<file path="config.mk">
export PLATFORM = asap7
export DESIGN_NAME = full_flag_calc
export DESIGN_NICKNAME = d
export VERILOG_FILES = /design/src/rtl/full_flag_calc_pkg.sv /design/src/rtl/full_flag_calc_gray2bin.sv /design/src/rtl/full_flag_calc.sv
export SDC_FILE = /design/constraint.sdc
export NUM_CORES = 1
export LEC_CHECK = 0
export ABC_CLOCK_PERIOD_IN_PS = 330
export BUFFER_PORTS_ARGS = -buffer_cell BUFx3_ASAP7_75t_R
export CAP_MARGIN = 10
export CELL_PAD_IN_SITES_DETAIL_PLACEMENT = 2
export CELL_PAD_IN_SITES_GLOBAL_PLACEMENT = 2
export CORE_UTILIZATION = 32
export CORNER = BC
export DETAILED_ROUTE_END_ITERATION = 7
export GPL_TIMING_DRIVEN = 0
export PLACE_DENSITY_LB_ADDON = 0.1
export REMOVE_ABC_BUFFERS = 1
export SETUP_SLACK_MARGIN = 2.0
export SYNTH_ARGS = -nofsm -noshare
export SYNTH_HDL_FRONTEND = slang
export SYNTH_SLANG_ARGS = --single-unit
</file>
<file path="constraint.sdc">
# times in ps, capacitances in fF
create_clock -name wr_clk -period 330 [get_ports wr_clk]
set_clock_uncertainty 15 [all_clocks]
set_input_delay 66 -clock wr_clk [delete_from_list [all_inputs] [get_ports wr_clk]]
set_output_delay 66 -clock wr_clk [all_outputs]
set_load 5 [all_outputs]
</file>
<file path="src/rtl/full_flag_calc_pkg.sv">
// -----------------------------------------------------------------------------
// full_flag_calc_pkg
// Shared FIFO parameter header. The write-side flag logic (full_flag_calc) and
// the read-side flag logic both take the default address width and the depth
// derivation from here, so both sides always agree on the FIFO geometry.
// Contents:
//   FIFO_ADDR   - default address width (DEPTH = 2**FIFO_ADDR entries)
//   fifo_depth  - derives the entry count from an address width
// -----------------------------------------------------------------------------
package full_flag_calc_pkg;

    localparam int FIFO_ADDR = 4;

    function automatic int fifo_depth(input int addr);
        return 1 << addr;
    endfunction

endpackage

</file>
<file path="src/rtl/full_flag_calc_gray2bin.sv">
// -----------------------------------------------------------------------------
// gray2bin
// Purely combinational Gray-to-binary converter. Shared by the write-side full
// logic and the read-side empty logic.
// Ports:
//   gray - W-bit Gray-coded value
//   bin  - W-bit binary equivalent
// -----------------------------------------------------------------------------
module gray2bin #(
    parameter int W = 5
) (
    input  logic [W-1:0] gray,
    output logic [W-1:0] bin
);

    // Each binary bit is the XOR of its Gray bit and every Gray bit above it.
    always_comb begin
        bin = '0;
        for (int i = 0; i < W; i++) begin
            bin[i] = ^(gray >> i);
        end
    end

endmodule

</file>
<file path="src/rtl/full_flag_calc.sv">
// -----------------------------------------------------------------------------
// full_flag_calc
// Write-domain pointer and flag logic of an asynchronous FIFO. Holds the
// binary write pointer, publishes its Gray form for the read domain, and
// produces registered full / almost-full / fill-level / handshake outputs
// from the read pointer already synchronized into wr_clk.
// Ports:
//   wr_clk      - write-domain clock, all state on the rising edge
//   rst         - asynchronous active-low reset (released synchronously
//                 by the integration level)
//   wr_en       - write request from the producer
//   sync_rd_ptr - Gray read pointer, already synchronized into wr_clk
//   wr_add      - memory write address (binary pointer without its MSB)
//   gr_wr_ptr   - registered Gray write pointer for the read domain
//   full_flag   - registered full indication
//   almost_full - registered almost-full indication
//   wr_ack      - one-cycle pulse: a write was accepted on the previous edge
//   overflow    - one-cycle pulse: a write was refused because of full
//   wr_count    - registered fill level seen from the write side, 0..DEPTH
// -----------------------------------------------------------------------------
module full_flag_calc
    import full_flag_calc_pkg::*;
#(
    parameter int ADDR         = FIFO_ADDR,
    parameter int AFULL_MARGIN = 2
) (
    input  logic            wr_clk,
    input  logic            rst,
    input  logic            wr_en,
    input  logic [ADDR:0]   sync_rd_ptr,
    output logic [ADDR-1:0] wr_add,
    output logic [ADDR:0]   gr_wr_ptr,
    output logic            full_flag,
    output logic            almost_full,
    output logic            wr_ack,
    output logic            overflow,
    output logic [ADDR:0]   wr_count
);

    localparam int DEPTH = fifo_depth(ADDR);
    localparam logic [ADDR:0] AFULL_THRESH = (ADDR+1)'(DEPTH - AFULL_MARGIN);

    logic [ADDR:0] wr_ptr;
    logic [ADDR:0] wr_ptr_next;
    logic [ADDR:0] gray_next;
    logic [ADDR:0] full_pattern;
    logic [ADDR:0] rd_bin;
    logic [ADDR:0] wr_count_next;
    logic          accepted;
    logic          full_next;
    logic          almost_full_next;

    gray2bin #(
        .W (ADDR + 1)
    ) u_rd_gray2bin (
        .gray (sync_rd_ptr),
        .bin  (rd_bin)
    );

    // Next-state view of the write side. The flags are computed from the
    // pointer as it will be after this edge, so full asserts together with
    // the write that fills the last entry and a write in the following cycle
    // is already refused. The FIFO is full when the write pointer has lapped
    // the read pointer exactly once: in Gray code that means the top two bits
    // differ and the rest match.
    always_comb begin
        accepted         = wr_en & ~full_flag;
        wr_ptr_next      = wr_ptr + {{ADDR{1'b0}}, accepted};
        gray_next        = wr_ptr_next ^ (wr_ptr_next >> 1);
        full_pattern     = {~sync_rd_ptr[ADDR:ADDR-1], sync_rd_ptr[ADDR-2:0]};
        full_next        = (gray_next == full_pattern);
        wr_count_next    = wr_ptr_next - rd_bin;
        almost_full_next = (wr_count_next >= AFULL_THRESH);
    end

    // Single register stage for the pointer and every output flag.
    always_ff @(posedge wr_clk or negedge rst) begin
        if (!rst) begin
            wr_ptr      <= '0;
            gr_wr_ptr   <= '0;
            full_flag   <= 1'b0;
            almost_full <= 1'b0;
            wr_ack      <= 1'b0;
            overflow    <= 1'b0;
            wr_count    <= '0;
        end else begin
            wr_ptr      <= wr_ptr_next;
            gr_wr_ptr   <= gray_next;
            full_flag   <= full_next;
            almost_full <= almost_full_next;
            wr_ack      <= accepted;
            overflow    <= wr_en & full_flag;
            wr_count    <= wr_count_next;
        end
    end

    assign wr_add = wr_ptr[ADDR-1:0];

endmodule

</file>
<file path="asap7_excerpts/config.mk">
# Excerpt of asap7/config.mk
# A value set with ?= is a default, which the design's own settings replace.
export DONT_USE_CELLS          = *x1p*_ASAP7* *xp*_ASAP7*
export DONT_USE_CELLS          += SDF* ICG*
export IO_PLACER_H             ?= M4
export IO_PLACER_V             ?= M5
export PLACE_DENSITY ?= 0.60
export MIN_ROUTING_LAYER       ?= M2
export MIN_CLK_ROUTING_LAYER   ?= M4
export MAX_ROUTING_LAYER       ?= M7
</file>
<file path="asap7_excerpts/tech.lef">
# Excerpt of asap7/lef/asap7_tech_1x_201209.lef
LAYER M1
  TYPE ROUTING ;
  DIRECTION VERTICAL ;
  PITCH 0.036 ;
  WIDTH 0.018 ;
END M1
LAYER M2
  TYPE ROUTING ;
  DIRECTION HORIZONTAL ;
  WIDTH 0.018 ;
  PITCH 0.045 0.036 ;
END M2
LAYER M3
  TYPE ROUTING ;
  DIRECTION VERTICAL ;
  PITCH 0.036 ;
  WIDTH 0.018 ;
END M3
LAYER M4
  TYPE ROUTING ;
  DIRECTION HORIZONTAL ;
  PITCH 0.048 ;
  WIDTH 0.024 ;
END M4
LAYER M5
  TYPE ROUTING ;
  DIRECTION VERTICAL ;
  PITCH 0.048 ;
  WIDTH 0.024 ;
END M5
LAYER M6
  TYPE ROUTING ;
  DIRECTION HORIZONTAL ;
  PITCH 0.064 ;
  WIDTH 0.032 ;
END M6
LAYER M7
  TYPE ROUTING ;
  DIRECTION VERTICAL ;
  PITCH 0.064 ;
  WIDTH 0.032 ;
  TYPE ROUTING ;
  DIRECTION VERTICAL ;
END M7
# Excerpt of asap7/lef/asap7sc7p5t_28_R_1x_220121a.lef
SITE asap7sc7p5t
  CLASS CORE ;
  SIZE 0.054 BY 0.270 ;
END asap7sc7p5t
</file>
<file path="asap7_excerpts/setRC.tcl">
# Excerpt of asap7/setRC.tcl
# kohm/um and fF/um, for estimates until the routed wires are extracted.
set_layer_rc -layer M2 -resistance 4.62311E-02 -capacitance 1.84542E-01
set_layer_rc -layer M3 -resistance 3.63251E-02 -capacitance 1.53955E-01
set_layer_rc -layer M4 -resistance 2.03083E-02 -capacitance 1.89434E-01
set_layer_rc -layer M5 -resistance 1.93005E-02 -capacitance 1.71593E-01
set_layer_rc -layer M6 -resistance 1.18619E-02 -capacitance 1.76146E-01
set_layer_rc -layer M7 -resistance 1.25311E-02 -capacitance 1.47030E-01
set_wire_rc -signal -resistance 3.23151E-02 -capacitance 1.73323E-01
set_wire_rc -clock -resistance 5.13971E-02 -capacitance 1.44549E-01
</file>
<file path="asap7_excerpts/cells.lib">
/* Parts of the Liberty data used for synthesis and timing (excerpt, values as in the source).
   Cells: for some kinds of gate, the type with the most total area after synthesis. It also covers
   part of the worst setup path after layout. Some of that path's arcs have their delay table, with
   only the index points near the path's slews and loads. Where several tables fit an arc's edges,
   the slowest sets its delay; tables that set no delay on this path are left out. Further tables
   are examples, with their first few index points only. Units and nominal conditions, the same in
   each file, are given once. Other cells, attributes and tables are omitted. */
/* asap7/lib/NLDM/asap7sc7p5t_INVBUF_RVT_FF_nldm_220122.lib.gz */
library (asap7sc7p5t_INVBUF_RVT_FF_nldm_211120) {
  delay_model : table_lookup;
  capacitive_load_unit (1,ff);
  leakage_power_unit : "1pW";
  time_unit : "1ps";
  voltage_unit : "1V";
  nom_temperature : 0;
  nom_voltage : 0.77;
  operating_conditions (PVT_0P77V_0C) {
    process : 1;
    temperature : 0;
    voltage : 0.77;
  }
  lu_table_template (delay_template_7x7_x1) {
    variable_1 : input_net_transition;
    variable_2 : total_output_net_capacitance;
  }
  cell (INVx1_ASAP7_75t_R) {
    area : 0.04374;
    leakage_power () {
      value : 32.6162;
    }
    pin (Y) {
      direction : output;
      function : "!A";
      max_capacitance : 46.08;
      timing () {
        related_pin : "A";
        timing_sense : negative_unate;
        timing_type : combinational;
        cell_fall (delay_template_7x7_x1) {
          index_1 ("20, 40");
          index_2 ("0.72, 1.44, 2.88, 5.76");
          values ( \
            "7.4414, 10.1602, 14.3589, 21.2492", \
            "9.35102, 13.0167, 18.6943, 27.2499" \
          );
        }
      }
    }
    pin (A) {
      direction : input;
      capacitance : 0.683716;
    }
  }
}
/* asap7/lib/NLDM/asap7sc7p5t_SIMPLE_RVT_FF_nldm_211120.lib.gz */
library (asap7sc7p5t_SIMPLE_RVT_FF_nldm_250407) {
  lu_table_template (delay_template_7x7) {
    variable_1 : input_net_transition;
    variable_2 : total_output_net_capacitance;
  }
  power_lut_template (power_template_7x7) {
    variable_1 : input_transition_time;
    variable_2 : total_output_net_capacitance;
  }
  cell (AND2x2_ASAP7_75t_R) {
    area : 0.08748;
    cell_leakage_power : 91.3895;
    leakage_power () {
      value : 91.3895;
    }
    pin (Y) {
      direction : output;
      function : "(A * B)";
      max_capacitance : 92.16;
    }
    pin (A) {
      direction : input;
      capacitance : 0.565527;
    }
    pin (B) {
      direction : input;
      capacitance : 0.577011;
    }
  }
  cell (FAx1_ASAP7_75t_R) {
    area : 0.20412;
    cell_leakage_power : 145.43;
    leakage_power () {
      value : 145.43;
    }
    pin (CON) {
      direction : output;
      function : "(!A * !B) + (!A * !CI) + (!B * !CI)";
      max_capacitance : 46.08;
      timing () {
        related_pin : "CI";
        timing_sense : negative_unate;
        timing_type : combinational;
        when : "(!A * B)";
        cell_rise (delay_template_7x7) {
          index_1 ("5, 10, 20");
          index_2 ("0.72, 1.44, 2.88");
          values ( \
            "13.4748, 17.357, 24.9282", \
            "14.9002, 18.8075, 26.4331", \
            "17.9819, 21.8717, 29.5052" \
          );
        }
      }
    }
    pin (SN) {
      direction : output;
      function : "(A * B * !CI) + (A * !B * CI) + (!A * B * CI) + (!A * !B * !CI)";
      max_capacitance : 46.08;
    }
    pin (A) {
      direction : input;
      capacitance : 2.04328;
    }
    pin (B) {
      direction : input;
      capacitance : 2.24198;
    }
    pin (CI) {
      direction : input;
      capacitance : 1.65129;
    }
  }
  cell (NAND2x1_ASAP7_75t_R) {
    area : 0.08748;
    pin (Y) {
      direction : output;
      function : "(!A) + (!B)";
      max_capacitance : 46.08;
      timing () {
        related_pin : "B";
        timing_sense : negative_unate;
        timing_type : combinational;
        cell_fall (delay_template_7x7) {
          index_1 ("10, 20");
          index_2 ("0.72, 1.44, 2.88, 5.76");
          values ( \
            "6.2146, 8.04685, 11.0664, 16.9149", \
            "7.52647, 9.95867, 13.8238, 19.9753" \
          );
        }
      }
    }
    pin (A) {
      direction : input;
      capacitance : 1.07898;
    }
    pin (B) {
      direction : input;
      capacitance : 1.08055;
    }
  }
  cell (OR2x2_ASAP7_75t_R) {
    area : 0.08748;
    pin (Y) {
      direction : output;
      function : "(A) + (B)";
      max_capacitance : 92.16;
      timing () {
        related_pin : "B";
        timing_sense : positive_unate;
        timing_type : combinational;
        cell_rise (delay_template_7x7) {
          index_1 ("5, 10");
          index_2 ("1.44, 2.88");
          values ( \
            "13.5232, 15.8733", \
            "15.043, 17.3886" \
          );
        }
      }
    }
    pin (A) {
      direction : input;
      capacitance : 0.574119;
    }
    pin (B) {
      direction : input;
      capacitance : 0.572042;
    }
  }
  cell (XNOR2x2_ASAP7_75t_R) {
    area : 0.16038;
    cell_leakage_power : 154.365;
    leakage_power () {
      value : 154.365;
    }
    pin (Y) {
      direction : output;
      function : "(A * B) + (!A * !B)";
      max_capacitance : 92.16;
      timing () {
        related_pin : "A";
        timing_sense : non_unate;
        timing_type : combinational;
        cell_rise (delay_template_7x7) {
          index_1 ("10, 20");
          index_2 ("2.88, 5.76, 11.52");
          values ( \
            "24.1635, 28.2302, 35.9698", \
            "26.1828, 30.26, 37.9975" \
          );
        }
      }
      internal_power () {
        related_pin : "B";
        rise_power (power_template_7x7) {
          index_1 ("5, 10, 20");
          index_2 ("1.44, 2.88, 5.76");
          values ( \
            "1.28126, 1.30148, 1.31864", \
            "1.26902, 1.28803, 1.30624", \
            "1.2616, 1.28099, 1.29937" \
          );
        }
      }
    }
    pin (A) {
      direction : input;
      capacitance : 1.08224;
    }
    pin (B) {
      direction : input;
      capacitance : 1.01434;
    }
  }
}
/* asap7/lib/NLDM/asap7sc7p5t_SEQ_RVT_FF_nldm_220123.lib */
library (asap7sc7p5t_SEQ_RVT_FF_nldm_220123) {
  power_lut_template (passive_power_template_7x1) {
    variable_1 : input_transition_time;
  }
  cell (DFFASRHQNx1_ASAP7_75t_R) {
    area : 0.37908;
    leakage_power () {
      value : 190.671;
    }
    pin (QN) {
      direction : output;
      function : "IQN";
      max_capacitance : 46.08;
    }
    pin (CLK) {
      direction : input;
      capacitance : 0.503152;
      internal_power () {
        when : "(!D * !RESETN * !SETN * !QN)";
        rise_power (passive_power_template_7x1) {
          index_1 ("5, 10, 20");
          values ( \
            "0.3345, 0.32966, 0.324972" \
          );
        }
      }
    }
    pin (D) {
      direction : input;
      capacitance : 0.623429;
    }
    pin (RESETN) {
      direction : input;
      capacitance : 0.802909;
    }
    pin (SETN) {
      direction : input;
      capacitance : 1.16446;
    }
    ff (IQN,IQNN) {
      clear : "!SETN";
      clocked_on : "CLK";
      next_state : "!D";
      preset : "!RESETN";
    }
  }
}
</file>
# Word-level counts from Yosys, hierarchy flattened
# Index checks and enable logic that the tools add are counted.
[totals]
reg_bits = 19
in_bits = 8
out_inout_bits = 18
word_cells = 21
[classes]
n_addsub = 2
n_lt_le_gt_ge = 1
eq_ne = 1
bitwise_logic = 5
n_reduce_logical = 5
[op_table]
columns = ["op", "n"]
rows = [
  ["XOR reduction 5 bit", 5],
  ["adder 5 x 1 -> 5 bit", 1],
  ["equality test 5 bit", 1],
  ["greater-or-equal comparator 5 x 4 -> 1 bit (second input constant)", 1],
  ["subtractor 5 bit", 1],
  ["bitwise XOR 5 x 4 -> 5 bit", 1],
  ["bitwise AND 1 bit", 2],
  ["inverter 2 bit", 1],
  ["inverter 1 bit", 1],
]

# Depth between registers and ports, before layout
[logic_depth]
depth_word = 5
ltp_mapped = 12
mapped_depth_nobuf = 12

# Hierarchy
# From an unflattened synthesis, not the netlist that was laid out.
[unflattened]
cells_unflattened = 103
area_unflattened_um2 = 15.338
[modules_own_cells]
columns = ["module", "instances", "cells_per_inst", "area_per_inst_um2", "seq_area_each_um2"]
rows = [
  ["full_flag_calc", 1, 97, 14.449, 6.823],
  ["gray2bin", 1, 6, 0.889, 0.000],
]

# Worst setup path before layout
# Ideal clock, no wire load.
[synth_path]
kind = "in2reg"
start = "input port sync_rd_ptr[3]"
end = "register almost_full"
setup_time_ps = 14.6
arrival_ps = 310.7
required_time_ps = 300.4
slack_ps = -10.3
path_stages = 12
n_path_buf = 0
path_cell_list = "XNOR2x2 -> XNOR2x2 -> XNOR2x2 -> XNOR2x2 -> NAND2x1 -> FAx1 -> INVx1 -> FAx1 -> XOR2x2 -> XNOR2x2 -> AND3x1 -> OR2x2"
[synth_between]
elab_chain_cells = 3
elab_cells_between_ends = 6
classes_between = "add/sub: 1; order compare: 1; reduce/logical: 4"
[synth_rtl]
columns = ["item", "line", "source"]
rows = [
  ["start, declared", "full_flag_calc.sv:30", "input logic [ADDR:0] sync_rd_ptr,"],
  ["XOR reduction 5 bit", "full_flag_calc_gray2bin.sv:20", "bin[i] = ^(gray >> i);"],
  ["subtractor 5 bit *", "full_flag_calc.sv:72", "wr_count_next = wr_ptr_next - rd_bin;"],
  ["net wr_count_next[3]", "full_flag_calc.sv:48", "logic [ADDR:0] wr_count_next;"],
  ["greater-or-equal comparator 5 x 4 -> 1 bit *", "full_flag_calc.sv:73", "almost_full_next = (wr_count_next >= AFULL_THRESH);"],
  ["net almost_full_next", "full_flag_calc.sv:51", "logic almost_full_next;"],
  ["end signal, assigned", "full_flag_calc.sv:90", "almost_full <= almost_full_next;"],
  ["end, declared", "full_flag_calc.sv:34", "output logic almost_full,"],
]
# Mark *: on every way through the listed nets, which the timed path passes. The rest lies on a longest branch.

# Worst setup path in the final report
# Same ends and word-level chain as after synthesis.

# The excerpt's cells in the synthesized netlist
[synth_cell_usage]
columns = ["lib_cell", "n", "area_um2"]
rows = [
  ["DFFASRHQNx1", 18, 6.823],
  ["XNOR2x2", 11, 1.764],
  ["INVx1", 25, 1.094],
  ["AND2x2", 5, 0.437],
  ["FAx1", 2, 0.408],
  ["NAND2x1", 2, 0.175],
  ["OR2x2", 1, 0.087],
  ["types not in the excerpt (19)", 26, 3.353],
  ["total", 90, 14.143],
]

# Slew, load and delay along the final worst setup path
# Extracted parasitics: loads include the wires, and delays are computed at the effective capacitance, not at the whole load.
[layout_launch]
kind = "in2reg"
port_arrival_ps = 66.0
[layout_path_arcs]
columns = ["lib_cell", "pins", "edges", "wire_delay_in_ps", "input_transition_ps", "load_fF", "cell_delay_ps"]
rows = [
  ["BUFx3", "A -> Y", "rise -> rise", 0.1, 0.2, 2.78, 11.6],
  ["XNOR2x2", "A -> Y", "rise -> fall", 0.2, 8.9, 2.82, 27.9],
  ["XNOR2x2", "A -> Y", "fall -> rise", 0.3, 12.2, 3.38, 25.2],
  ["XNOR2x2", "B -> Y", "rise -> fall", 0.2, 14.8, 3.42, 30.0],
  ["XNOR2x2", "B -> Y", "fall -> rise", 0.3, 13.9, 2.95, 25.1],
  ["NAND2x1", "B -> Y", "rise -> fall", 0.2, 13.4, 1.80, 9.5],
  ["FAx1", "CI -> CON", "fall -> rise", 0.2, 12.6, 0.75, 15.8],
  ["INVx1", "A -> Y", "rise -> fall", 0.0, 25.5, 2.84, 15.3],
  ["FAx1", "A -> CON", "fall -> rise", 0.2, 19.8, 1.06, 19.6],
  ["XOR2x2", "A -> Y", "rise -> rise", 0.1, 28.6, 1.08, 28.5],
  ["XNOR2x2", "B -> Y", "rise -> rise", 0.1, 8.0, 1.46, 21.2],
  ["AND3x1", "C -> Y", "rise -> rise", 0.1, 8.9, 0.70, 17.6],
  ["OR2x2", "B -> Y", "rise -> rise", 0.1, 8.9, 0.67, 13.5],
]
[layout_path_end]
arrival_ps = 328.6
required_time_ps = 335.0
slack_ps = 6.4

==> impl_metrics.json <==
{
  "fin_crit_ps": 324,
  "hold_class": "primary input to async pin",
  "cp.arrival_ps": 329,
  "rows": 24,
  "endpoint_kind": "flip-flop",
  "slew_viol_final": 0,
  "grt_setup_unrepaired": "no",
  "synth_top_area_cell": "DFFASRHQNx1",
  "synthCells": 90,
  "p_per_area_nw_per_um2": 32800,
  "syn_area_sq_um": 14.1,
  "finalSetupViolCount": 0,
  "fin_ws_ps": 6.45,
  "synth_area_leaders": "DFFASRHQNx1 (48%), XNOR2x2 (12%), INVx1 (7.7%)",
  "vias_per_cell": 4.58,
  "grt_pass1_wl_microns": 416,
  "synth-async-reset-ratio": 1.00,
  "tightest_slew_ps": 43.2,
  "gp_congestion": 0.484,
  "cts_tree": "built",
  "dp_slack_ps": -35.4,
  "period_share": 0.980,
  "cts-root-buf": "BUFx2",
  "drive_gt1_frac": 0.435,
  "drc_errors": 0,
  "grt_overflow_total": 0,
  "n_antenna_cell": 0,
  "placedInstanceArea_sq_um": 18.5,
  "design_area_sq_um": 19.0,
  "p_seq_frac": 0.271,
  "core_area_sq_um": 42.7,
  "status": "finished clean",
  "yosysSeqAreaShare": 0.482,
  "drt_iter0_markers": 18,
  "vias": 851,
  "p_clk_frac": 0.059,
  "cts_resized": 0,
  "crit_type": "primary input to flip-flop",
  "postSynthAreaPerCell_sq_um": 0.157,
  "die_w_microns": 8.65,
  "pin_count": 26,
  "start_util": 0.331,
  "syn_to_final_growth_pct": 34.0,
  "netlist_top_cells_count": "INVx1 (25), DFFASRHQNx1 (18), XNOR2x2 (11)",
  "synth-seq-cells": 18,
  "drt_wl_total_microns": 246,
  "cts.sinks": 18,
  "p_leak_nw": 9.67,
  "r2r_slack_ps": 39,
  "grt_pass1_vias": 960,
  "slew_headroom": 0.865,
  "die_h_microns": 8.65,
  "start_kind": "primary input",
  "grt_max_degree": 19,
  "worstPathRequired_ps": 335,
  "grt_usage": 0.0445,
  "max_freq_mhz": 3090,
  "pwr-share-comb": 0.670,
  "clock_path_buffers": 2,
  "die-area_sq_um": 74.8,
  "synth_top_area_frac": 0.482,
  "final_net_count": 150,
  "htree_levels": 1,
  "switchingPower_mw": 0.257,
  "ys_warn_count": 1,
  "path_clk_slew_ps": 21,
  "drv_cap": 0,
  "ir_drop_v": 0.00360,
  "numCtsBuffers": 3,
  "cp_max_fo": 3,
  "finalHoldViolations": 0,
  "synth_ff_type": "DFFASRHQNx1",
  "p_sw_frac": 0.414,
  "ant_nets": 0,
  "dr.pass1.iters": 2,
  "wl_per_cell_microns": 1.32,
  "p_int_mw": 0.364,
  "port_buffers": 25,
  "dp_hpwl_microns": 211,
  "synth.most_common_cell": "INVx1",
  "clock_latency_ps": 32,
  "synth_cell_types": 26
}
-- flip-flops by register name, indices dropped and copies added, names as in the netlist --
| signal | flops |
|---|---|
| gr_wr_ptr | 5 |
| wr_count | 5 |
| wr_ptr | 4 |
| almost_full | 1 |
| full_flag | 1 |
| overflow | 1 |
| wr_ack | 1 |
-- power by group through the flow --
stage | Sequential (mW) | Combinational, mW | Clock, mW
floorplan | 0.169 | 0.326 | 0
detailed placement | 0.172 | 0.415 | 0
CTS | 0.169 | 0.421 | 0.0379
global placement | 0.171 | 0.412 | 0
global route | 0.171 | 0.436 | 0.0403
finish | 0.168 | 0.417 | 0.0365
-- routing by layer --
metal | wire length, microns | track usage
M2 | 89 | 0.0805
M3 | 127 | 0.0973
M4 | 14 | 0.0147
M5 | 15 | 0.0234
M6 | 0 | 0
M7 | 0 | 0
-- area by class of cell --
class                      instances  area [sq um]
clock buffer                       3         0.219
fill                             289          23.7
inverter                          26          1.15
multi-input combinational         45          6.12
sequential                        18          6.82
tap                               48          1.40
tie                               18         0.787
timing repair buffer              28          2.45
-- layout by cell type (no fill, tap or decap) --
cell type	count
BUFx3	28
INVx1	25
DFFASRHQNx1	18
TIEHIx1	18
XNOR2x2	11
AND2x2	5
XNOR2x1	3
AO21x1	3
XOR2x2	3
BUFx2	3
NAND2x1	2
AND3x1	2
FAx1	2
NAND2x2	1
OR4x1	1
OR2x6	1
INVx2	1
NOR2x1	1
AO31x2	1
OR4x2	1
AO32x1	1
OA21x2	1
AO221x1	1
OA211x2	1
AOI221x1	1
OA22x2	1
AND4x2	1
OR2x2	1
-- critical path, cell delays in order --
cell	delay [ps]
BUFx3	12
XNOR2x2	28
XNOR2x2	25
XNOR2x2	30
XNOR2x2	25
NAND2x1	9
FAx1	16
INVx1	15
FAx1	20
XOR2x2	29
XNOR2x2	21
AND3x1	18
OR2x2	13
-- repair_timing --
action                                  4_1_cts  5_1_grt
pin swaps                                     0        3
hold buffers                                  0        0
setup buffers                                 1        2
endpoints found under the hold margin         0        0
endpoints found under the setup margin        1        1
-- stage by stage --
step / cells / power (mW) / hold WS, ps / setup TNS (ps) / util
2_1_floorplan: 107 / 0.496 / 34.1 / -10.3 / -
3_3_place_gp: 180 / 0.584 / 37.4 / -36.2 / 0.433
3_5_place_dp: 180 / 0.587 / 38.8 / -39.5 / 0.433
4_1_cts: 184 / 0.628 / 17.0 / 0 / 0.440
5_1_grt: 186 / 0.647 / 15.6 / 0 / 0.444
6_report: 186 / 0.622 / 17.0 / 0 / 0.444
-- worst paths after layout --
check	from	to	cells past startpoint
setup / recovery	sync_rd_ptr[3]	almost_full	13
max in group asynchronous	rst	wr_count[3]	1
hold reg to reg	gr_wr_ptr[4]	gr_wr_ptr[4]	2
setup reg to reg	full_flag	almost_full	12
hold / removal	rst	wr_ack	1
min in group wr_clk	wr_en	overflow	2
-- cell families (layout without fill, tap and decap cells) --
group,after synthesis,in the layout,share of synthesized area
compound gates,10,10,0.0938
xor+xnor,17,17,0.196
fa+ha+maj,2,2,0.0289
buf+inv,26,57,0.0814
flops,18,18,0.482
other cells,1,18,0.00309
simple gates,16,16,0.114
Power figures use the tool's default switching activity.
